## src/rtl/fp_add_pkg.sv

```systemverilog
// Shared constants and operand classification for the pipelined FP adder.
package fp_add_pkg;

    localparam int FLAG_INVALID   = 3;
    localparam int FLAG_OVERFLOW  = 2;
    localparam int FLAG_UNDERFLOW = 1;
    localparam int FLAG_INEXACT   = 0;
    localparam int GRS_W          = 3;

    typedef enum logic [2:0] {
        CLS_ZERO,
        CLS_SUB,
        CLS_NORM,
        CLS_INF,
        CLS_NAN
    } fp_class_e;

    function automatic fp_class_e fp_classify(input logic exp_zero,
                                              input logic exp_ones,
                                              input logic frac_zero);
        if (exp_zero) return frac_zero ? CLS_ZERO : CLS_SUB;
        if (exp_ones) return frac_zero ? CLS_INF : CLS_NAN;
        return CLS_NORM;
    endfunction

endpackage

```

## src/rtl/fp_lzc.sv

```systemverilog
// Parametrised leading-zero counter; cnt_o = WIDTH when the input is all zero.
module fp_lzc #(
    parameter int WIDTH = 27,
    parameter int CNT_W = $clog2(WIDTH + 1)
) (
    input  logic [WIDTH-1:0] in_i,
    output logic [CNT_W-1:0] cnt_o,
    output logic             zero_o
);

    always_comb begin
        cnt_o = CNT_W'(WIDTH);
        for (int i = 0; i < WIDTH; i++) begin
            if (in_i[i]) cnt_o = CNT_W'(WIDTH - 1 - i);
        end
    end

    assign zero_o = ~|in_i;

endmodule

```

## src/rtl/fp_add_pipe.sv

```systemverilog
// Three-stage IEEE-754 adder/subtractor (align, add, normalise/round) with a global stall.
// FP_ADD_SUBNORMAL_EN selects gradual underflow; otherwise subnormals flush to zero.
module fp_add_pipe
    import fp_add_pkg::*;
#(
    parameter int EXP_W = 8,
    parameter int MAN_W = 23,
    parameter int TAG_W = 4
) (
    input  logic                     clk,
    input  logic                     rst_n,
    input  logic                     in_valid,
    output logic                     in_ready,
    input  logic                     in_sub,
    input  logic [EXP_W+MAN_W:0]     operandX,
    input  logic [EXP_W+MAN_W:0]     operandY,
    input  logic [TAG_W-1:0]         in_tag,
    output logic                     out_valid,
    input  logic                     out_ready,
    output logic [EXP_W+MAN_W:0]     result,
    output logic [TAG_W-1:0]         out_tag,
    output logic [3:0]               flags
);

    localparam int W     = 1 + EXP_W + MAN_W;
    localparam int SIG_W = MAN_W + 1;
    localparam int EXT_W = SIG_W + GRS_W;
    localparam int SUM_W = EXT_W + 1;
    localparam int EE_W  = EXP_W + 2;
    localparam int CNT_W = $clog2(EXT_W + 1);
    localparam logic [W-1:0] QNAN = {1'b0, {EXP_W{1'b1}}, 1'b1, {(MAN_W-1){1'b0}}};
`ifdef FP_ADD_SUBNORMAL_EN
    localparam bit FTZ = 1'b0;
`else
    localparam bit FTZ = 1'b1;
`endif

    logic en;
    logic out_valid_q;
    assign en       = ~out_valid_q | out_ready;
    assign in_ready = en;

    // ---------------- stage 1: unpack, classify, swap, align ----------------
    logic             xs, ys;
    logic [EXP_W-1:0] xe, ye, xee, yee;
    logic [MAN_W-1:0] xf, yf;
    logic [SIG_W-1:0] xsig, ysig;
    fp_class_e        xc, yc;
    logic             ftz_in;

    assign {xs, xe, xf} = operandX;
    assign ys = operandY[W-1] ^ in_sub;
    assign {ye, yf} = operandY[W-2:0];
    assign xc = fp_classify(xe == '0, &xe, xf == '0);
    assign yc = fp_classify(ye == '0, &ye, yf == '0);

`ifdef FP_ADD_SUBNORMAL_EN
    assign xsig   = {xc == CLS_NORM, xf};
    assign ysig   = {yc == CLS_NORM, yf};
    assign xee    = (xc == CLS_SUB) ? EXP_W'(1) : xe;
    assign yee    = (yc == CLS_SUB) ? EXP_W'(1) : ye;
    assign ftz_in = 1'b0;
`else
    assign xsig   = (xc == CLS_NORM) ? {1'b1, xf} : '0;
    assign ysig   = (yc == CLS_NORM) ? {1'b1, yf} : '0;
    assign xee    = (xc == CLS_NORM) ? xe : '0;
    assign yee    = (yc == CLS_NORM) ? ye : '0;
    assign ftz_in = (xc == CLS_SUB) | (yc == CLS_SUB);
`endif

    logic             a_s, b_s;
    logic [EXP_W-1:0] a_e, b_e, diff;
    logic [SIG_W-1:0] a_sig, b_sig;
    logic [EXT_W-1:0] b_ext, b_mask, b_al;

    always_comb begin
        if ({xee, xsig} >= {yee, ysig}) begin
            a_s = xs; a_e = xee; a_sig = xsig;
            b_s = ys; b_e = yee; b_sig = ysig;
        end else begin
            a_s = ys; a_e = yee; a_sig = ysig;
            b_s = xs; b_e = xee; b_sig = xsig;
        end
    end

    assign diff   = a_e - b_e;
    assign b_ext  = {b_sig, {GRS_W{1'b0}}};
    assign b_mask = ~({EXT_W{1'b1}} << diff);
    assign b_al   = (32'(diff) >= 32'(MAN_W + 3))
                  ? {{(EXT_W-1){1'b0}}, |b_sig}
                  : (b_ext >> diff) | {{(EXT_W-1){1'b0}}, |(b_ext & b_mask)};

    logic         spec;
    logic [W-1:0] spec_res;
    logic [3:0]   spec_flags;

    always_comb begin
        spec       = 1'b0;
        spec_res   = '0;
        spec_flags = '0;
        if (xc == CLS_NAN || yc == CLS_NAN) begin
            spec     = 1'b1;
            spec_res = QNAN;
            spec_flags[FLAG_INVALID] = (xc == CLS_NAN && !xf[MAN_W-1]) ||
                                       (yc == CLS_NAN && !yf[MAN_W-1]);
        end else if (xc == CLS_INF && yc == CLS_INF && xs != ys) begin
            spec     = 1'b1;
            spec_res = QNAN;
            spec_flags[FLAG_INVALID] = 1'b1;
        end else if (xc == CLS_INF) begin
            spec     = 1'b1;
            spec_res = {xs, {EXP_W{1'b1}}, {MAN_W{1'b0}}};
        end else if (yc == CLS_INF) begin
            spec     = 1'b1;
            spec_res = {ys, {EXP_W{1'b1}}, {MAN_W{1'b0}}};
        end
    end

    logic             s1_valid_q, s1_spec_q, s1_sign_q, s1_sub_q, s1_ftz_q;
    logic [TAG_W-1:0] s1_tag_q;
    logic [W-1:0]     s1_spec_res_q;
    logic [3:0]       s1_spec_flags_q;
    logic [EXP_W-1:0] s1_exp_q;
    logic [EXT_W-1:0] s1_a_q, s1_b_q;

    always_ff @(posedge clk or negedge rst_n) begin
        if (!rst_n) begin
            s1_valid_q <= 1'b0; s1_spec_q <= 1'b0; s1_sign_q <= 1'b0;
            s1_sub_q <= 1'b0; s1_ftz_q <= 1'b0; s1_tag_q <= '0;
            s1_spec_res_q <= '0; s1_spec_flags_q <= '0; s1_exp_q <= '0;
            s1_a_q <= '0; s1_b_q <= '0;
        end else if (en) begin
            s1_valid_q <= in_valid; s1_spec_q <= spec; s1_sign_q <= a_s;
            s1_sub_q <= a_s ^ b_s; s1_ftz_q <= ftz_in; s1_tag_q <= in_tag;
            s1_spec_res_q <= spec_res; s1_spec_flags_q <= spec_flags;
            s1_exp_q <= a_e; s1_a_q <= {a_sig, {GRS_W{1'b0}}}; s1_b_q <= b_al;
        end
    end

    // ---------------- stage 2: magnitude add/subtract ----------------
    logic [SUM_W-1:0] sum_d;
    assign sum_d = s1_sub_q ? ({1'b0, s1_a_q} - {1'b0, s1_b_q})
                            : ({1'b0, s1_a_q} + {1'b0, s1_b_q});

    logic             s2_valid_q, s2_spec_q, s2_sign_q, s2_sub_q, s2_ftz_q;
    logic [TAG_W-1:0] s2_tag_q;
    logic [W-1:0]     s2_spec_res_q;
    logic [3:0]       s2_spec_flags_q;
    logic [EXP_W-1:0] s2_exp_q;
    logic [SUM_W-1:0] s2_sum_q;

    always_ff @(posedge clk or negedge rst_n) begin
        if (!rst_n) begin
            s2_valid_q <= 1'b0; s2_spec_q <= 1'b0; s2_sign_q <= 1'b0;
            s2_sub_q <= 1'b0; s2_ftz_q <= 1'b0; s2_tag_q <= '0;
            s2_spec_res_q <= '0; s2_spec_flags_q <= '0; s2_exp_q <= '0; s2_sum_q <= '0;
        end else if (en) begin
            s2_valid_q <= s1_valid_q; s2_spec_q <= s1_spec_q; s2_sign_q <= s1_sign_q;
            s2_sub_q <= s1_sub_q; s2_ftz_q <= s1_ftz_q; s2_tag_q <= s1_tag_q;
            s2_spec_res_q <= s1_spec_res_q; s2_spec_flags_q <= s1_spec_flags_q;
            s2_exp_q <= s1_exp_q; s2_sum_q <= sum_d;
        end
    end

    // ---------------- stage 3: normalise, round, pack ----------------
    logic [CNT_W-1:0] lz;
    logic             lo_zero, sum_zero;

    fp_lzc #(.WIDTH(EXT_W), .CNT_W(CNT_W)) u_lzc (
        .in_i   (s2_sum_q[EXT_W-1:0]),
        .cnt_o  (lz),
        .zero_o (lo_zero)
    );

    assign sum_zero = ~s2_sum_q[SUM_W-1] & lo_zero;

    logic [EE_W-1:0]  e_a, lz_e, e_n, e_r;
    logic [EXT_W-1:0] norm;
    logic             tiny;

    assign e_a  = EE_W'(s2_exp_q);
    assign lz_e = EE_W'(lz);

    // Tiny: the normalised result lands below the smallest normal exponent.
    always_comb begin
        norm = s2_sum_q[EXT_W-1:0];
        e_n  = e_a;
        tiny = 1'b0;
        if (s2_sum_q[SUM_W-1]) begin
            norm = {s2_sum_q[SUM_W-1:2], |s2_sum_q[1:0]};
            e_n  = e_a + EE_W'(1);
        end else if (lz_e < e_a) begin
            norm = s2_sum_q[EXT_W-1:0] << lz;
            e_n  = e_a - lz_e;
        end else begin
            tiny = 1'b1;
`ifdef FP_ADD_SUBNORMAL_EN
            norm = s2_sum_q[EXT_W-1:0] << (e_a - EE_W'(1));
            e_n  = EE_W'(1);
`else
            norm = '0;
`endif
        end
    end

    logic [SIG_W-1:0] sig_n;
    logic [SIG_W:0]   sig_r;
    logic             rnd_up, inexact, implicit_r, ovf;
    logic [MAN_W-1:0] frac_r;

    assign sig_n      = norm[EXT_W-1:GRS_W];
    assign rnd_up     = norm[2] & (norm[1] | norm[0] | sig_n[0]);
    assign inexact    = |norm[GRS_W-1:0] | s2_ftz_q;
    assign sig_r      = {1'b0, sig_n} + (SIG_W+1)'(rnd_up);
    assign e_r        = sig_r[SIG_W] ? e_n + EE_W'(1) : e_n;
    assign frac_r     = sig_r[SIG_W] ? '0 : sig_r[MAN_W-1:0];
    assign implicit_r = sig_r[SIG_W] | sig_r[MAN_W];
    assign ovf        = e_r >= EE_W'({EXP_W{1'b1}});

    logic [W-1:0] result_d;
    logic [3:0]   flags_d;

    always_comb begin
        result_d = {s2_sign_q, implicit_r ? e_r[EXP_W-1:0] : {EXP_W{1'b0}}, frac_r};
        flags_d  = '0;
        flags_d[FLAG_INEXACT]   = inexact;
        flags_d[FLAG_UNDERFLOW] = tiny & inexact;
        if (s2_spec_q) begin
            result_d = s2_spec_res_q;
            flags_d  = s2_spec_flags_q;
        end else if (sum_zero) begin
            result_d = {s2_sign_q & ~s2_sub_q, {(W-1){1'b0}}};
            flags_d  = '0;
            flags_d[FLAG_UNDERFLOW] = s2_ftz_q;
            flags_d[FLAG_INEXACT]   = s2_ftz_q;
        end else if (FTZ && tiny) begin
            result_d = {s2_sign_q, {(W-1){1'b0}}};
            flags_d  = '0;
            flags_d[FLAG_UNDERFLOW] = 1'b1;
            flags_d[FLAG_INEXACT]   = 1'b1;
        end else if (ovf) begin
            result_d = {s2_sign_q, {EXP_W{1'b1}}, {MAN_W{1'b0}}};
            flags_d  = '0;
            flags_d[FLAG_OVERFLOW] = 1'b1;
            flags_d[FLAG_INEXACT]  = 1'b1;
        end
    end

    logic [W-1:0]     result_q;
    logic [TAG_W-1:0] out_tag_q;
    logic [3:0]       flags_q;

    always_ff @(posedge clk or negedge rst_n) begin
        if (!rst_n) begin
            out_valid_q <= 1'b0;
            result_q    <= '0;
            out_tag_q   <= '0;
            flags_q     <= '0;
        end else if (en) begin
            out_valid_q <= s2_valid_q;
            result_q    <= result_d;
            out_tag_q   <= s2_tag_q;
            flags_q     <= flags_d;
        end
    end

    assign out_valid = out_valid_q;
    assign result    = result_q;
    assign out_tag   = out_tag_q;
    assign flags     = flags_q;

endmodule

```

## config.mk

```make
export PLATFORM = asap7
export DESIGN_NAME = fp_add_pipe
export DESIGN_NICKNAME = d
export VERILOG_FILES = /design/src/rtl/fp_add_pkg.sv /design/src/rtl/fp_lzc.sv /design/src/rtl/fp_add_pipe.sv
export SDC_FILE = /design/constraint.sdc
export NUM_CORES = 1
export LEC_CHECK = 0
export BUFFER_PORTS_ARGS = -buffer_cell BUFx3_ASAP7_75t_R
export CAP_MARGIN = 20
export CORE_MARGIN = 1
export CORE_UTILIZATION = 65
export CORNER = TC
export CTS_CLUSTER_SIZE = 28
export DETAILED_ROUTE_END_ITERATION = 8
export HOLD_SLACK_MARGIN = 2.0
export PLACE_DENSITY_LB_ADDON = 0.08
export SLEW_MARGIN = 20
export SYNTH_ARGS = -nofsm -noshare
export SYNTH_HDL_FRONTEND = slang
export SYNTH_SLANG_ARGS = --single-unit
```

## constraint.sdc

```tcl
# times in ps, capacitances in fF
create_clock -name clk -period 1758 [get_ports clk]
set_input_delay 0 -clock clk [delete_from_list [all_inputs] [get_ports clk]]
set_output_delay 0 -clock clk [all_outputs]
set_load 1 [all_outputs]
```

* Word level (Yosys, flattened, before mapping) *
Index checks and enable logic that the tools add are counted.

word-level totals
  register bits = 220
  word-level logic and storage cells = 170

cells by class
  equality and inequality tests = 9
  mux-type cells = 84
  bitwise operators = 18
  shift-type cells = 3
  $add $sub $neg = 7
  reductions and logical operators = 20
  $lt $le $gt $ge = 4

operators with widths
  cell                                                count
  2-to-1 mux 32 bit                                   6
  2-to-1 mux 24 bit                                   4
  2-to-1 mux 27 bit                                   3
  2-to-1 mux 5 bit                                    16
  2-to-1 mux 31 bit                                   2
  OR reduction 27 bit                                 2
  zero test 23 bit                                    2
  2-to-1 mux 8 bit                                    5
  2-to-1 mux 3 bit                                    13
  2-to-1 mux 4 bit                                    9
  greater-or-equal comparator 32 bit                  1
  2-to-1 mux 10 bit                                   3
  adder 27 x 27 -> 28 bit                             1
  2-to-1 mux 28 bit                                   1
  subtractor 27 x 27 -> 28 bit                        1
  bitwise AND 27 bit                                  1
  inverter 27 bit                                     1
  bitwise OR 27 x 1 -> 27 bit                         1
  << shifter 27 x 5 -> 27 bit                         1
  << shifter 27 x 8 -> 27 bit (first input constant)  1
  right shift 27 x 8 -> 27 bit                        1
  adder 24 x 1 -> 25 bit                              1
  OR reduction 24 bit                                 1
  2-to-1 mux 23 bit                                   1
  other kinds (24)                                    67

* Logic depth before layout (Yosys ltp) *
Gate-level depths: netlist of the first run.

  depth in word-level cells = 40
  depth in mapped cells = 25
  mapped depth without buffers = 23

* Modules after synthesis *
From an unflattened synthesis of the first run, not the netlist that was laid out.

unflattened totals
  cells, all modules = 2136
  area, all modules = 257.206 sq um

modules (own cells, without submodules)
  module       area each (sq um)  instances  cells each  sequential area each (sq um)
  fp_add_pipe  251.520            1          2072        60.653
  fp_lzc       5.686              1          64          0.000

* Worst setup path after synthesis of the first run *
No wires, ideal clock.

  path kind = register -> register
  from = reg s2_sum_q[1]
  to = reg result_q[28], in the netlist result[28]
  data arrival time = 775.8 ps
  setup time = 18.8 ps
  required time = 1739.2 ps
  stages on the path, launching flop included = 23
  clock period less this slack = 794.7 ps
  slack = 963.3 ps
  path through = DFFASRHQNx1 AND2x4 OA211x2 OA21x2 OA211x2 OA211x2 OA211x2 OA21x2 BUFx6f OR3x1 AND4x1 OA22x2 OA31x2 OR4x1 OR4x2 OR4x2 OR5x1 BUFx3 OR3x1 BUFx6f OR4x1 AOI21x1 OA22x2

between the ends
  longest elaborated chain between the ends = 39

RTL lines
  item                                                                                       line                                    RTL
  from (decl)                                                                                fp_add_pipe.sv:150                      logic [SUM_W-1:0] s2_sum_q;
  from (signal assigned)                                                                     fp_add_pipe.sv:161                      s2_exp_q <= s1_exp_q; s2_sum_q <= sum_d;
  2-to-1 mux 2 bit (2 in a row)                                                              fp_lzc.sv:14                            if (in_i[i]) cnt_o = CNT_W'(WIDTH - 1 - i);
  2-to-1 mux 4 bit (8 in a row)                                                              fp_lzc.sv:14
  2-to-1 mux 5 bit (16 in a row)                                                             fp_lzc.sv:14
  less-than comparator 5 x 8 -> 1 bit / << shifter 27 x 5 -> 27 bit (equally long branches)  fp_add_pipe.sv:192, fp_add_pipe.sv:193
  2-to-1 mux 27 bit                                                                          fp_add_pipe.sv:192                      end else if (lz_e < e_a) begin
  2-to-1 mux 27 bit                                                                          fp_add_pipe.sv:189                      if (s2_sum_q[SUM_W-1]) begin
  bitwise OR 1 bit (2 in a row)                                                              fp_add_pipe.sv:212                      assign rnd_up = norm[2] & (norm[1] | norm[0] | sig_n[0]);
  bitwise AND 1 bit                                                                          fp_add_pipe.sv:212
  adder 24 x 1 -> 25 bit                                                                     fp_add_pipe.sv:214                      assign sig_r = {1'b0, sig_n} + (SIG_W+1)'(rnd_up);
  2-to-1 mux 10 bit / bitwise OR 1 bit (equally long branches)                               fp_add_pipe.sv:215, fp_add_pipe.sv:217
  greater-or-equal comparator 10 x 8 -> 1 bit / 2-to-1 mux 8 bit (equally long branches)     fp_add_pipe.sv:218, fp_add_pipe.sv:224
  2-to-1 mux 31 bit                                                                          fp_add_pipe.sv:241                      end else if (ovf) begin
  2-to-1 mux 31 bit                                                                          fp_add_pipe.sv:236                      end else if (FTZ && tiny) begin
  2-to-1 mux 32 bit (*)                                                                      fp_add_pipe.sv:231                      end else if (sum_zero) begin
  2-to-1 mux 32 bit (*)                                                                      fp_add_pipe.sv:228                      if (s2_spec_q) begin
  to (signal assigned)                                                                       fp_add_pipe.sv:261                      result_q <= result_d;
  to (decl)                                                                                  fp_add_pipe.sv:249                      logic [W-1:0] result_q;

Every way passes the cells marked *; elsewhere a longest branch is shown, timed or not.
A chain may end at the register's enable or synchronous reset.

* Worst setup path after layout of the first run *
  from = reg s2_sum_q[2]
  to = reg result_q[5], in the netlist result[5]

between the ends
  longest elaborated chain between the ends = 38

RTL lines
  item                                                                                       line                                    RTL
  2-to-1 mux 2 bit                                                                           fp_lzc.sv:14
  2-to-1 mux 4 bit (8 in a row)                                                              fp_lzc.sv:14
  2-to-1 mux 5 bit (16 in a row)                                                             fp_lzc.sv:14
  less-than comparator 5 x 8 -> 1 bit / << shifter 27 x 5 -> 27 bit (equally long branches)  fp_add_pipe.sv:192, fp_add_pipe.sv:193
  2-to-1 mux 27 bit                                                                          fp_add_pipe.sv:192
  2-to-1 mux 27 bit                                                                          fp_add_pipe.sv:189
  bitwise OR 1 bit (2 in a row)                                                              fp_add_pipe.sv:212
  bitwise AND 1 bit                                                                          fp_add_pipe.sv:212
  adder 24 x 1 -> 25 bit                                                                     fp_add_pipe.sv:214
  2-to-1 mux 10 bit                                                                          fp_add_pipe.sv:215                      assign e_r = sig_r[SIG_W] ? e_n + EE_W'(1) : e_n;
  greater-or-equal comparator 10 x 8 -> 1 bit                                                fp_add_pipe.sv:218                      assign ovf = e_r >= EE_W'({EXP_W{1'b1}});
  2-to-1 mux 31 bit                                                                          fp_add_pipe.sv:241
  2-to-1 mux 31 bit                                                                          fp_add_pipe.sv:236
  2-to-1 mux 32 bit (*)                                                                      fp_add_pipe.sv:231
  2-to-1 mux 32 bit (*)                                                                      fp_add_pipe.sv:228

Marks and branches as above.

==> results of run 1 <==
## cell usage in the layout, fill, tap and decap left out, types with 5 or more instances in the layout
master / Yosys / layout
AO21x1: 253 / 253
AND3x1: 181 / 181
INVx1: 179 / 178
BUFx2: 177 / 175
DFFASRHQNx1: 160 / 160
TIEHIx1: 1 / 160
AND2x2: 148 / 148
NAND2x1: 130 / 130
BUFx3: 4 / 122
OA21x2: 116 / 116
OR3x1: 103 / 103
OR2x2: 78 / 78
NOR2x1: 74 / 74
OA211x2: 70 / 70
XNOR2x2: 65 / 65
OAI21x1: 47 / 47
MAJx2: 47 / 47
OR4x1: 45 / 45
AO221x1: 44 / 44
AOI21x1: 39 / 39
OAI22x1: 32 / 32
AND4x1: 28 / 28
XOR2x2: 28 / 28
OA31x2: 22 / 22
OA22x2: 22 / 22
AO32x1: 21 / 21
AOI22x1: 16 / 16
BUFx10: 0 / 16
AO22x1: 15 / 15
OR5x1: 14 / 14
AO31x2: 13 / 13
AO222x2: 10 / 10
AND5x1: 8 / 8
AOI211x1: 8 / 8
NOR3x1: 7 / 7
NAND3x1: 5 / 5
AO211x2: 5 / 5
BUFx6f: 3 / 5
## power by group through the flow
stage	Combinational, mW	Sequential [mW]	Clock (mW)
CTS	0.603	0.202	0.0991
global placement	0.585	0.204	0
finish	0.610	0.203	0.0988
floorplan	0.551	0.171	0
global route	0.631	0.206	0.103
detailed placement	0.589	0.205	0
## routing by layer
metal / wire (um) / vias to the layer above / part of all wire / global-route usage
M3: 3440 / 2015 / 0.50 / 0.3322
M4: 942 / 225 / 0.14 / 0.03308
M7: 0 / - / 0 / 0
M5: 280 / 4 / 0.041 / 0.05138
M2: 2196 / 12395 / 0.32 / 0.3721
M1: - / 8485 / - / -
M6: 0 / 0 / 0 / 0
## cell type report
| class | instances | area [um^2] | area share |
|---|---|---|---|
| clock buffers | 18 | 3.543 | 0.01200 |
| clock inverters | 14 | 3.135 | 0.01062 |
| inverters | 180 | 7.932 | 0.02686 |
| multi-input cells | 1714 | 184.2 | 0.6240 |
| flip-flops and latches | 160 | 60.65 | 0.2054 |
| well taps | 148 | 4.316 | 0.01462 |
| tie cells | 160 | 6.998 | 0.02370 |
| repair buffers | 304 | 24.44 | 0.08276 |
## flip-flops by register name (all words and copies together) (netlist names), 4 cells and up
register and flops:
result 32, s2_sum_q 28, s1_b_q 27, s1_a_q 24, s1_exp_q 8, s2_exp_q 8
flags 4, out_tag 4, s1_tag_q 4, s2_tag_q 4
## cell families (layout without fill, tap and decap cells)
| kind of cell | Yosys count | after routing | synth area share |
|---|---|---|---|
| buf+inv | 364 | 516 | 0.08096 |
| simple gates | 825 | 825 | 0.2810 |
| xor+xnor | 94 | 94 | 0.05662 |
| other cells | 1 | 160 | 0.0001641 |
| fa+ha+maj | 51 | 51 | 0.02620 |
| compound gates | 744 | 744 | 0.3275 |
| flops | 160 | 160 | 0.2276 |
## metrics by stage
stage               hold slack, ps  area [um^2]
floorplan                   -21.16        273.5
global placement             23.31        275.4
detailed placement           23.50        275.6
CTS                          3.312        295.3
global route                 3.102        295.3
finish                       9.049        295.3
## worst reg2reg max path: cells and delay by family, from the launching register on
family,cells,stage delay (ps)
compound gates,12,408
buf+inv,1,93
flops,1,92
simple gates,7,395
## path summary, 6_finish.rpt
path,cells after the start,slack (ps),from,to
worst max-delay path,20,755,s2_sum_q[2],result[5]
worst min-delay path,6,9,operandX[0],s1_a_q[3]
worst max register to register,20,755,s2_sum_q[2],result[5]
worst min register to register,1,54,s2_valid_q,out_valid
max in group asynchronous,7,1662,rst_n,s2_sum_q[13]
min in group asynchronous,7,23,rst_n,s1_spec_res_q[31]
==> impl_metrics.xml, run 1 <==
<?xml version="1.0" encoding="UTF-8"?>
<metrics>
  <group name="synthesis">
    <metric name="yosysWarnings" unit="">1</metric>
    <metric name="yosys-top-cells-area" unit="">DFFASRHQNx1 (23%), AO21x1 (8.3%), AND3x1 (5.9%), AND2x2 (4.9%), BUFx2 (4.8%)</metric>
    <metric name="yosys.area.top_type" unit="">DFFASRHQNx1</metric>
    <metric name="async_flop_share" unit="">1.000</metric>
    <metric name="synth.cell_area" unit="um^2">266.5</metric>
    <metric name="syn_area_per_cell" unit="um^2">0.1190</metric>
    <metric name="syn-instance-count" unit="">2239</metric>
    <metric name="synthDominantCellAreaShare" unit="">0.2276</metric>
    <metric name="postSynthRegisterBits" unit="">160</metric>
    <metric name="yosys.cell_types.count" unit="">47</metric>
    <metric name="synth_top_cells_by_count" unit="">AO21x1 (253), AND3x1 (181), INVx1 (179)</metric>
    <metric name="synth-seq-area-share" unit="">0.2276</metric>
    <metric name="post-synth-top-count-cell" unit="">AO21x1</metric>
    <metric name="synth_top_flop_cell" unit="">DFFASRHQNx1</metric>
  </group>
  <group name="die">
    <metric name="io_pins" unit="">115</metric>
    <metric name="initial_core_util" unit="">0.6605</metric>
    <metric name="design.core.area" unit="um^2">403.5</metric>
    <metric name="die_height" unit="um">22.25</metric>
    <metric name="die_width" unit="um">22.25</metric>
    <metric name="num_rows" unit="">74</metric>
    <metric name="design.die.area" unit="um^2">495.0</metric>
  </group>
  <group name="global_route">
    <metric name="via_count_of_the_first_global_routing_pass" unit="">20265</metric>
    <metric name="grt_max_degree" unit="">113</metric>
    <metric name="grt_pass1_wl" unit="um">10580</metric>
    <metric name="globalRouteTotalUtil" unit="">0.1618</metric>
    <metric name="grt_remaining_overflow" unit="">0</metric>
  </group>
  <group name="sta">
    <metric name="fin_crit" unit="ps">1003</metric>
    <metric name="slew_violations" unit="">0</metric>
    <metric name="setup_violating_endpoint_count_in_the_final_report" unit="">0</metric>
    <metric name="worst_slew_margin_rel" unit="">0.1775</metric>
    <metric name="final.setup_skew" unit="ps">7.326</metric>
    <metric name="max_slew.worst_pin.slew" unit="ps">263.2</metric>
    <metric name="final_hold_viol_count" unit="">0</metric>
    <metric name="rsz0062_at_grt" unit="">no</metric>
    <metric name="fin_setup_tns" unit="ps">0</metric>
    <metric name="setup_slack" unit="ps">755.2</metric>
    <metric name="final.period_utilization" unit="">0.5704</metric>
    <metric name="timing.fmax" unit="MHz">997.2</metric>
  </group>
  <group name="critical_path">
    <metric name="cpPeakStageDelay" unit="ps">92</metric>
    <metric name="critical_path.most_common_cell" unit="">OA211x2</metric>
    <metric name="worstSetupEndpointType" unit="">flip-flop</metric>
    <metric name="worst_setup_path_start_kind" unit="">flip-flop</metric>
    <metric name="critPathMaxFanout" unit="">32</metric>
    <metric name="crit_family" unit="">compound AO/OA/AOI/OAI gates</metric>
    <metric name="critical_path.cell_chain" unit="">AND2x4, OA211x2, OA21x2, OA211x2, OA211x2, OA211x2, OA21x2, INVx2, NAND2x1, OA22x2, OA22x2, OA31x2, OR4x1, OR4x2, OR4x2, OR5x1, OA31x2, OAI21x1, OR4x2, OAI22x1</metric>
    <metric name="timing.critical_path.buf_inv" unit="">1</metric>
    <metric name="cp.arrival" unit="ps">1079</metric>
    <metric name="critical_path.slowest_cell" unit="">DFFASRHQNx1</metric>
    <metric name="critical_path_required" unit="ps">1834</metric>
    <metric name="setup.worst_path.class" unit="">reg -&gt; reg</metric>
  </group>
  <group name="final_layout">
    <metric name="antenna_cells" unit="">0</metric>
    <metric name="layoutNonFillerInstCount" unit="">2698</metric>
    <metric name="nets" unit="">2614</metric>
    <metric name="layout-drive-gt1-share" unit="">0.3820</metric>
    <metric name="postLayoutCoreUtil" unit="">0.7317</metric>
    <metric name="area_growth_syn_to_layout" unit="%">10.78</metric>
    <metric name="fillers" unit="">2132</metric>
  </group>
  <group name="routing">
    <metric name="via_per_inst" unit="">8.571</metric>
    <metric name="vias" unit="">23124</metric>
    <metric name="dr.pass1.iters" unit="">4</metric>
    <metric name="wirelength" unit="um">6861</metric>
    <metric name="ant_nets" unit="">0</metric>
    <metric name="route.detailed.drc" unit="">0</metric>
    <metric name="drt-wirelength-per-cell" unit="um">2.543</metric>
    <metric name="detailedRoute.firstIterationViolations" unit="">723</metric>
  </group>
  <group name="clock_tree">
    <metric name="htree_levels" unit="">4</metric>
    <metric name="numClockSinks" unit="">160</metric>
    <metric name="cts-buffers-inserted" unit="">17</metric>
    <metric name="clk-insertion-delay-late" unit="ps">90</metric>
    <metric name="cts-hold-fix-buffers" unit="">176</metric>
    <metric name="cts-root-to-sink-buffers" unit="">2</metric>
    <metric name="tritoncts" unit="">built</metric>
    <metric name="postCtsSetupRepairBufs" unit="">0</metric>
    <metric name="cts-root-buf" unit="">BUFx4</metric>
    <metric name="clk_transition_reported_paths" unit="ps">20</metric>
  </group>
  <group name="pwr">
    <metric name="power_frac_comb" unit="">0.669</metric>
    <metric name="cellLeakagePower" unit="nW">223.9</metric>
    <metric name="vdd_drop_max" unit="mV">1.517</metric>
    <metric name="power_report.internal_total" unit="mW">0.5033</metric>
    <metric name="switching_share" unit="">0.4479</metric>
    <metric name="register_share_of_total_power" unit="">0.223</metric>
    <metric name="power" unit="mW">0.9122</metric>
    <metric name="p_clk_frac" unit="">0.108</metric>
    <metric name="power_per_cell_area" unit="nW/um^2">3089</metric>
    <metric name="power.switching" unit="mW">0.4086</metric>
  </group>
  <group name="place">
    <metric name="dp_cells" unit="">2490</metric>
    <metric name="setup_slack_at_placement" unit="ps">782.8</metric>
    <metric name="numPortBuffers" unit="">114</metric>
    <metric name="hpwl" unit="um">5105</metric>
    <metric name="gp_congestion" unit="">0.6332</metric>
  </group>
  <group name="job">
    <metric name="max-cap-violations" unit="">0</metric>
  </group>
  <group name="run_status">
    <metric name="run_status" unit="">completed</metric>
  </group>
  <group name="hold_path">
    <metric name="holdCritPathClass" unit="">in -&gt; reg</metric>
  </group>
</metrics>
No activity file was read; power rests on OpenSTA's default activity.
==> run 2: changes to the inputs <==
--- a/config.mk
+++ b/config.mk
@@ -8,7 +8,7 @@
 export BUFFER_PORTS_ARGS = -buffer_cell BUFx3_ASAP7_75t_R
 export CAP_MARGIN = 20
 export CORE_MARGIN = 1
-export CORE_UTILIZATION = 65
+export CORE_UTILIZATION = 63
 export CORNER = TC
 export CTS_CLUSTER_SIZE = 28
 export DETAILED_ROUTE_END_ITERATION = 8
==> constraint.sdc (replaced) <==
# times in ps, capacitances in fF
create_clock -name clk -period 940 [get_ports clk]
set_input_delay 0 -clock clk [delete_from_list [all_inputs] [get_ports clk]]
set_output_delay 0 -clock clk [all_outputs]
set_load 1 [all_outputs]
==> impl_metrics.xml, run 2 (same netlist as run 1, synthesis figures left out) <==
<?xml version="1.0" encoding="UTF-8"?>
<metrics>
  <group name="die">
    <metric name="die_width" unit="um">22.57</metric>
    <metric name="die_height" unit="um">22.57</metric>
    <metric name="initial_core_util" unit="">0.6414</metric>
    <metric name="num_rows" unit="">75</metric>
    <metric name="design.core.area" unit="um^2">415.5</metric>
    <metric name="io_pins" unit="">115</metric>
    <metric name="design.die.area" unit="um^2">509.3</metric>
  </group>
  <group name="routing">
    <metric name="dr.pass1.iters" unit="">5</metric>
    <metric name="detail_route_m3_wl" unit="um">3604</metric>
    <metric name="wirelength" unit="um">7029</metric>
    <metric name="m2_layer_wirelength_in_the_final_routing" unit="um">2195</metric>
    <metric name="ant_nets" unit="">0</metric>
    <metric name="m4_length" unit="um">967</metric>
    <metric name="via_per_inst" unit="">8.546</metric>
    <metric name="drt-wirelength-per-cell" unit="um">2.584</metric>
    <metric name="detailedRoute.firstIterationViolations" unit="">895</metric>
    <metric name="vias" unit="">23246</metric>
    <metric name="route.detailed.drc" unit="">0</metric>
  </group>
  <group name="sta">
    <metric name="setup_violating_endpoint_count_in_the_final_report" unit="">0</metric>
    <metric name="fin_crit" unit="ps">885.8</metric>
    <metric name="final.setup_skew" unit="ps">6.098</metric>
    <metric name="final.period_utilization" unit="">0.9424</metric>
    <metric name="fin_setup_tns" unit="ps">0</metric>
    <metric name="worst_slew_margin_rel" unit="">0.3122</metric>
    <metric name="rsz0062_at_grt" unit="">no</metric>
    <metric name="timing.fmax" unit="MHz">1129</metric>
    <metric name="final_hold_viol_count" unit="">0</metric>
    <metric name="setup_slack" unit="ps">54.17</metric>
    <metric name="max_slew.worst_pin.slew" unit="ps">220.1</metric>
    <metric name="slew_violations" unit="">0</metric>
  </group>
  <group name="critical_path">
    <metric name="worst_setup_path_start_kind" unit="">flip-flop</metric>
    <metric name="ff2ff_path_depth" unit="">19</metric>
    <metric name="critPathMaxFanout" unit="">22</metric>
    <metric name="regToRegEndpoint" unit="">result[12]</metric>
    <metric name="regToRegStartpoint" unit="">s2_sum_q[2]</metric>
    <metric name="reg2reg_setup_slack" unit="ps">54</metric>
    <metric name="worstSetupEndpointType" unit="">flip-flop</metric>
    <metric name="setup.worst_path.class" unit="">reg -&gt; reg</metric>
    <metric name="cp.arrival" unit="ps">965</metric>
    <metric name="critical_path_required" unit="ps">1019</metric>
  </group>
  <group name="clock_tree">
    <metric name="clk-insertion-delay-late" unit="ps">90</metric>
    <metric name="clk_transition_reported_paths" unit="ps">17</metric>
    <metric name="numClockSinks" unit="">160</metric>
    <metric name="cts-root-buf" unit="">BUFx4</metric>
    <metric name="htree_levels" unit="">4</metric>
    <metric name="cts-root-to-sink-buffers" unit="">2</metric>
    <metric name="cts-buffers-inserted" unit="">17</metric>
    <metric name="tritoncts" unit="">built</metric>
  </group>
  <group name="global_route">
    <metric name="globalRouteTotalUtil" unit="">0.1630</metric>
    <metric name="grt_pass1_wl" unit="um">10770</metric>
    <metric name="grt_max_degree" unit="">113</metric>
    <metric name="grt_remaining_overflow" unit="">0</metric>
    <metric name="via_count_of_the_first_global_routing_pass" unit="">20439</metric>
  </group>
  <group name="pwr">
    <metric name="cellLeakagePower" unit="nW">227.9</metric>
    <metric name="vdd_drop_max" unit="mV">2.456</metric>
    <metric name="power_per_cell_area" unit="nW/um^2">5784</metric>
  </group>
  <group name="hold_path">
    <metric name="holdCritPathClass" unit="">in -&gt; async</metric>
  </group>
  <group name="run_status">
    <metric name="run_status" unit="">completed</metric>
  </group>
  <group name="final_layout">
    <metric name="area_growth_syn_to_layout" unit="%">11.52</metric>
    <metric name="nets" unit="">2634</metric>
    <metric name="area.sequential" unit="um^2">60.65</metric>
    <metric name="layoutNonFillerInstCount" unit="">2720</metric>
    <metric name="postLayoutCoreUtil" unit="">0.7153</metric>
    <metric name="layout_common_cells" unit="">AO21x1 (253), AND3x1 (181), BUFx2 (179), INVx1 (178)</metric>
    <metric name="antenna_cells" unit="">0</metric>
    <metric name="layout_commonest_cell" unit="">AO21x1</metric>
    <metric name="fillers" unit="">2229</metric>
    <metric name="layout-drive-gt1-share" unit="">0.3868</metric>
    <metric name="multi_input_area" unit="um^2">184.2</metric>
    <metric name="largest_reg_flops" unit="">32</metric>
  </group>
  <group name="place">
    <metric name="setup_slack_at_placement" unit="ps">68.64</metric>
    <metric name="dp_cells" unit="">2508</metric>
    <metric name="hpwl" unit="um">5195</metric>
    <metric name="gp_congestion" unit="">0.6438</metric>
    <metric name="numPortBuffers" unit="">114</metric>
  </group>
  <group name="job">
    <metric name="max-cap-violations" unit="">0</metric>
  </group>
</metrics>
[run 2: cell count changes in the layout (fill, tap and decap cells not counted), sizes merged]
cell,previous run,this run
BUF,322,346
INV,187,185
CKINVDC,7,5
[run 2: how the worst max path moves through the flow]
stage / startpoint / endpoint / slack (ps) / cells after the start
finish: s2_sum_q[2] / result[12] / 54 / 19
global route: s2_sum_q[2] / result[15] / 39 / 19
CTS: s2_sum_q[2] / result[4] / 63 / 19
detailed placement: s2_sum_q[2] / result[5] / 69 / 19
global placement: s2_sum_q[2] / result[8] / 80 / 19
floorplan: s2_sum_q[1] / result[28] / 145 / 22
[run 2: final cells by class]
cell class | count | area share
multi-input combinational | 1714 | 0.6199
sequential | 160 | 0.2041
timing repair buffer | 324 | 0.09016
inverter | 180 | 0.02668
tie | 160 | 0.02355
tap | 150 | 0.01472
clock buffer | 22 | 0.01369
clock inverter | 10 | 0.007260
[run 2: metrics by stage]
stage | cell area [um^2] | total power, mW | hold WS (ps)
6_report | 297.2 | 1.719 | 4.186
2_1_floorplan | 273.5 | 1.350 | -21.16
3_5_place_dp | 277.0 | 1.496 | 23.72
3_3_place_gp | 277.0 | 1.487 | 23.30
4_1_cts | 296.2 | 1.700 | 2.010
5_1_grt | 297.2 | 1.770 | 2.009
[run 2: timing repair]
action	CTS	global route
endpoints found under the hold margin	115	3
setup buffers	0	0
hold buffers	176	2
[run 2: power by group]
| group | switching [mW] | total, mW | internal, mW |
|---|---|---|---|
| Sequential | 0.105 | 0.376 | 0.271 |
| Combinational | 0.571 | 1.16 | 0.590 |
| Clock | 0.0869 | 0.182 | 0.0952 |
[run 2: per-layer routing]
metal,global-route usage,part of all wire,vias up
M1,-,-,8526
M2,0.3673,0.31,12312
M3,0.3482,0.51,2159
M4,0.03299,0.14,249
M5,0.04328,0.037,0
M6,0,0,0
M7,0,0,-
[run 2: critical path, cell delays in order (launching register included)]
cell	delay [ps]
DFFASRHQNx1	91
AND2x4	34
OA211x2	31
OA21x2	24
OA211x2	30
OA211x2	32
OA211x2	33
OA21x2	43
XNOR2x1	32
AND5x1	27
AO22x1	45
OA31x2	37
OR4x1	54
OR4x2	61
OR4x2	57
OR5x1	74
OA31x2	37
OAI21x1	25
OR4x2	73
OAI22x1	25
==> run 3: changes to the inputs <==
--- a/config.mk
+++ b/config.mk
@@ -5,6 +5,7 @@
 export SDC_FILE = /design/constraint.sdc
 export NUM_CORES = 1
 export LEC_CHECK = 0
+export ABC_AREA = 1
 export BUFFER_PORTS_ARGS = -buffer_cell BUFx3_ASAP7_75t_R
 export CAP_MARGIN = 20
 export CORE_MARGIN = 1
==> impl_metrics.xml, run 3 <==
<?xml version="1.0" encoding="UTF-8"?>
<metrics>
  <group name="clock_tree">
    <metric name="cts-root-to-sink-buffers" unit="">2</metric>
    <metric name="clk-insertion-delay-late" unit="ps">89</metric>
    <metric name="numClockSinks" unit="">160</metric>
    <metric name="clk_transition_reported_paths" unit="ps">19</metric>
    <metric name="cts-buffers-inserted" unit="">17</metric>
    <metric name="htree_levels" unit="">4</metric>
    <metric name="cts-root-buf" unit="">BUFx4</metric>
    <metric name="tritoncts" unit="">built</metric>
  </group>
  <group name="critical_path">
    <metric name="cp.arrival" unit="ps">958</metric>
    <metric name="critical_path.most_common_cell" unit="">OAI21x1</metric>
    <metric name="critPathMaxFanout" unit="">30</metric>
    <metric name="critical_path_required" unit="ps">1003</metric>
    <metric name="cpPeakStageDelay" unit="ps">89</metric>
    <metric name="worst_setup_path_start_kind" unit="">flip-flop</metric>
    <metric name="setup.worst_path.class" unit="">reg -&gt; reg</metric>
    <metric name="critical_path.slowest_cell" unit="">DFFASRHQNx1</metric>
    <metric name="worstSetupEndpointType" unit="">flip-flop</metric>
  </group>
  <group name="pwr">
    <metric name="switching_share" unit="">0.5368</metric>
    <metric name="power_report.internal_total" unit="mW">1.067</metric>
    <metric name="power.switching" unit="mW">1.237</metric>
    <metric name="power_per_cell_area" unit="nW/um^2">7248</metric>
    <metric name="register_share_of_total_power" unit="">0.172</metric>
    <metric name="power_frac_comb" unit="">0.749</metric>
    <metric name="vdd_drop_max" unit="mV">4.661</metric>
    <metric name="p_clk_frac" unit="">0.079</metric>
    <metric name="cellLeakagePower" unit="nW">225.3</metric>
  </group>
  <group name="routing">
    <metric name="ant_nets" unit="">0</metric>
    <metric name="detailedRoute.firstIterationViolations" unit="">521</metric>
    <metric name="drt-wirelength-per-cell" unit="um">2.279</metric>
    <metric name="vias" unit="">23220</metric>
    <metric name="detail_route_m3_wl" unit="um">3783</metric>
    <metric name="m4_length" unit="um">643</metric>
    <metric name="route.detailed.drc" unit="">0</metric>
    <metric name="dr.pass1.iters" unit="">6</metric>
    <metric name="m2_layer_wirelength_in_the_final_routing" unit="um">2367</metric>
    <metric name="via_per_inst" unit="">7.544</metric>
    <metric name="wirelength" unit="um">7015</metric>
    <metric name="dr.max_layer_used" unit="">M5</metric>
  </group>
  <group name="final_layout">
    <metric name="antenna_cells" unit="">0</metric>
    <metric name="largest_reg_flops" unit="">32</metric>
    <metric name="layout_common_cells" unit="">INVx1 (372), NOR2x1 (322), AO21x1 (261), OAI21x1 (247), NAND2x1 (219)</metric>
    <metric name="fillers" unit="">2423</metric>
    <metric name="area_growth_syn_to_layout" unit="%">12.20</metric>
    <metric name="layout-drive-gt1-share" unit="">0.2375</metric>
    <metric name="layout_commonest_cell" unit="">INVx1</metric>
    <metric name="nets" unit="">2986</metric>
  </group>
  <group name="synthesis">
    <metric name="synth-seq-area-share" unit="">0.2141</metric>
    <metric name="postSynthRegisterBits" unit="">160</metric>
    <metric name="synth_top_flop_cell" unit="">DFFASRHQNx1</metric>
    <metric name="synthDominantCellAreaShare" unit="">0.2141</metric>
    <metric name="yosys-top-cells-area" unit="">DFFASRHQNx1 (21%), OAI21x1 (10%), NOR2x1 (9.9%), AOI21x1 (8.1%), AO21x1 (8.1%)</metric>
    <metric name="yosys.area.top_type" unit="">DFFASRHQNx1</metric>
    <metric name="yosysWarnings" unit="">1</metric>
    <metric name="syn-instance-count" unit="">2525</metric>
    <metric name="syn_area_per_cell" unit="um^2">0.1122</metric>
    <metric name="yosys.cell_types.count" unit="">47</metric>
    <metric name="async_flop_share" unit="">1.000</metric>
    <metric name="synth_top_cells_by_count" unit="">INVx1 (375), NOR2x1 (322), AO21x1 (261)</metric>
    <metric name="post-synth-top-count-cell" unit="">INVx1</metric>
    <metric name="synth.cell_area" unit="um^2">283.3</metric>
  </group>
  <group name="sta">
    <metric name="final_hold_viol_count" unit="">11</metric>
    <metric name="final.period_utilization" unit="">0.9524</metric>
    <metric name="max_slew.worst_pin.slew" unit="ps">223.5</metric>
    <metric name="rsz0062_at_grt" unit="">no</metric>
    <metric name="fin_crit" unit="ps">895.3</metric>
    <metric name="setup_violating_endpoint_count_in_the_final_report" unit="">0</metric>
    <metric name="fin_setup_tns" unit="ps">0</metric>
    <metric name="hold_ws" unit="ps">-19.45</metric>
    <metric name="worst_slew_margin_rel" unit="">0.3015</metric>
    <metric name="setup_slack" unit="ps">44.73</metric>
    <metric name="final.setup_skew" unit="ps">5.840</metric>
    <metric name="timing.fmax" unit="MHz">1117</metric>
    <metric name="slew_violations" unit="">0</metric>
  </group>
  <group name="die">
    <metric name="design.die.area" unit="um^2">538.4</metric>
    <metric name="design.core.area" unit="um^2">445.8</metric>
    <metric name="die_width" unit="um">23.20</metric>
    <metric name="initial_core_util" unit="">0.6354</metric>
    <metric name="num_rows" unit="">78</metric>
    <metric name="die_height" unit="um">23.20</metric>
    <metric name="io_pins" unit="">115</metric>
  </group>
  <group name="place">
    <metric name="gp_congestion" unit="">0.6161</metric>
    <metric name="setup_slack_at_placement" unit="ps">67.17</metric>
    <metric name="numPortBuffers" unit="">114</metric>
    <metric name="hpwl" unit="um">5458</metric>
  </group>
  <group name="global_route">
    <metric name="grt_remaining_overflow" unit="">0</metric>
    <metric name="globalRouteTotalUtil" unit="">0.1570</metric>
    <metric name="grt_max_degree" unit="">89</metric>
    <metric name="grt_pass1_wl" unit="um">10870</metric>
    <metric name="via_count_of_the_first_global_routing_pass" unit="">20719</metric>
  </group>
  <group name="run_status">
    <metric name="failed_checks" unit="">hold timing</metric>
    <metric name="run_status" unit="">finished, violations left</metric>
  </group>
  <group name="job">
    <metric name="max-cap-violations" unit="">0</metric>
  </group>
  <group name="hold_path">
    <metric name="holdCritPathClass" unit="">in -&gt; async</metric>
  </group>
</metrics>
-- run 3: cell types whose count changed in the layout (fill, tap and decap cells not counted), sizes merged, moves of 60 or more --
cell / previous run / this run
NAND2: 130 / 229
NOR2: 74 / 325
OA211: 70 / 8
OR2: 78 / 7
INV: 185 / 388
AND3: 181 / 72
AOI21: 39 / 196
NAND3: 5 / 65
OA21: 116 / 53
OAI21: 47 / 247
OR3: 103 / 34
-- run 3: logic make-up (layout without fill, tap and decap cells) --
| family | Yosys count | after routing | share of synthesized area |
|---|---|---|---|
| AOI/OAI and AO/OA | 847 | 847 | 0.3277 |
| xor gates and xnor gates | 88 | 88 | 0.04987 |
| adders and majority gates | 13 | 13 | 0.007051 |
| buffers and inverters | 519 | 757 | 0.09748 |
| DFF | 160 | 160 | 0.2141 |
| other | 1 | 160 | 0.0001544 |
| and+or+nand+nor | 897 | 897 | 0.3036 |
-- run 3: stage by stage --
step	cell area, um^2	power [mW]	std cells	utilization
2_1_floorplan	290.2	1.870	2684	-
3_3_place_gp	297.7	2.062	2853	0.6677
3_5_place_dp	297.7	2.081	2853	0.6677
4_1_cts	317.8	2.291	3078	0.7129
5_1_grt	317.8	2.382	3078	0.7129
6_report	317.8	2.303	3078	0.7129
-- run 3: critical path: cells and delay by family (launching register included) --
| family | cells | cell delay, ps |
|---|---|---|
| compound gates | 17 | 322 |
| buf+inv | 3 | 100 |
| flops | 1 | 89 |
| simple gates | 9 | 310 |
-- run 3: layout make-up --
| class | instances | area [um^2] | area share |
|---|---|---|---|
| clock inverter | 12 | 2.216 | 0.006973 |
| timing repair buffer | 345 | 27.89 | 0.08776 |
| multi-input combinational | 1845 | 195.0 | 0.6134 |
| tap | 156 | 4.549 | 0.01431 |
| inverter | 380 | 16.77 | 0.05275 |
| sequential | 160 | 60.65 | 0.1908 |
| tie | 160 | 6.998 | 0.02202 |
| clock buffer | 20 | 3.791 | 0.01193 |
-- run 3: worst paths after layout --
path,start,endpoint,slack [ps],cells past startpoint
worst max-delay path,s2_sum_q[1],result[14],45,29
worst min-delay path,rst_n,s1_exp_q[4],-19,5
worst max register to register,s2_sum_q[1],result[14],45,29
worst min register to register,result[12],result[12],58,1
max in group asynchronous,rst_n,result[18],871,5
min in group clk,operandY[25],s1_exp_q[2],11,6
-- run 3: power by group through the flow --
stage	Combinational (mW)	Sequential [mW]	Clock, mW
2_1_floorplan	1.53	0.344	0
3_3_place_gp	1.67	0.397	0
3_5_place_dp	1.68	0.398	0
4_1_cts	1.71	0.394	0.184
5_1_grt	1.79	0.400	0.190
6_report	1.73	0.395	0.183
-- run 3: routing by layer --
| layer | vias to the layer above | track usage |
|---|---|---|
| M1 | 8874 | - |
| M2 | 12702 | 0.3456 |
| M3 | 1489 | 0.3490 |
| M4 | 155 | 0.02531 |
| M5 | 0 | 0.03902 |
| M6 | 0 | 0 |
| M7 | - | 0 |
-- run 3: what timing repair did --
action	in CTS	in global routing
hold buffers	193	0
setup buffers	0	0
hold endpoints to repair	127	0
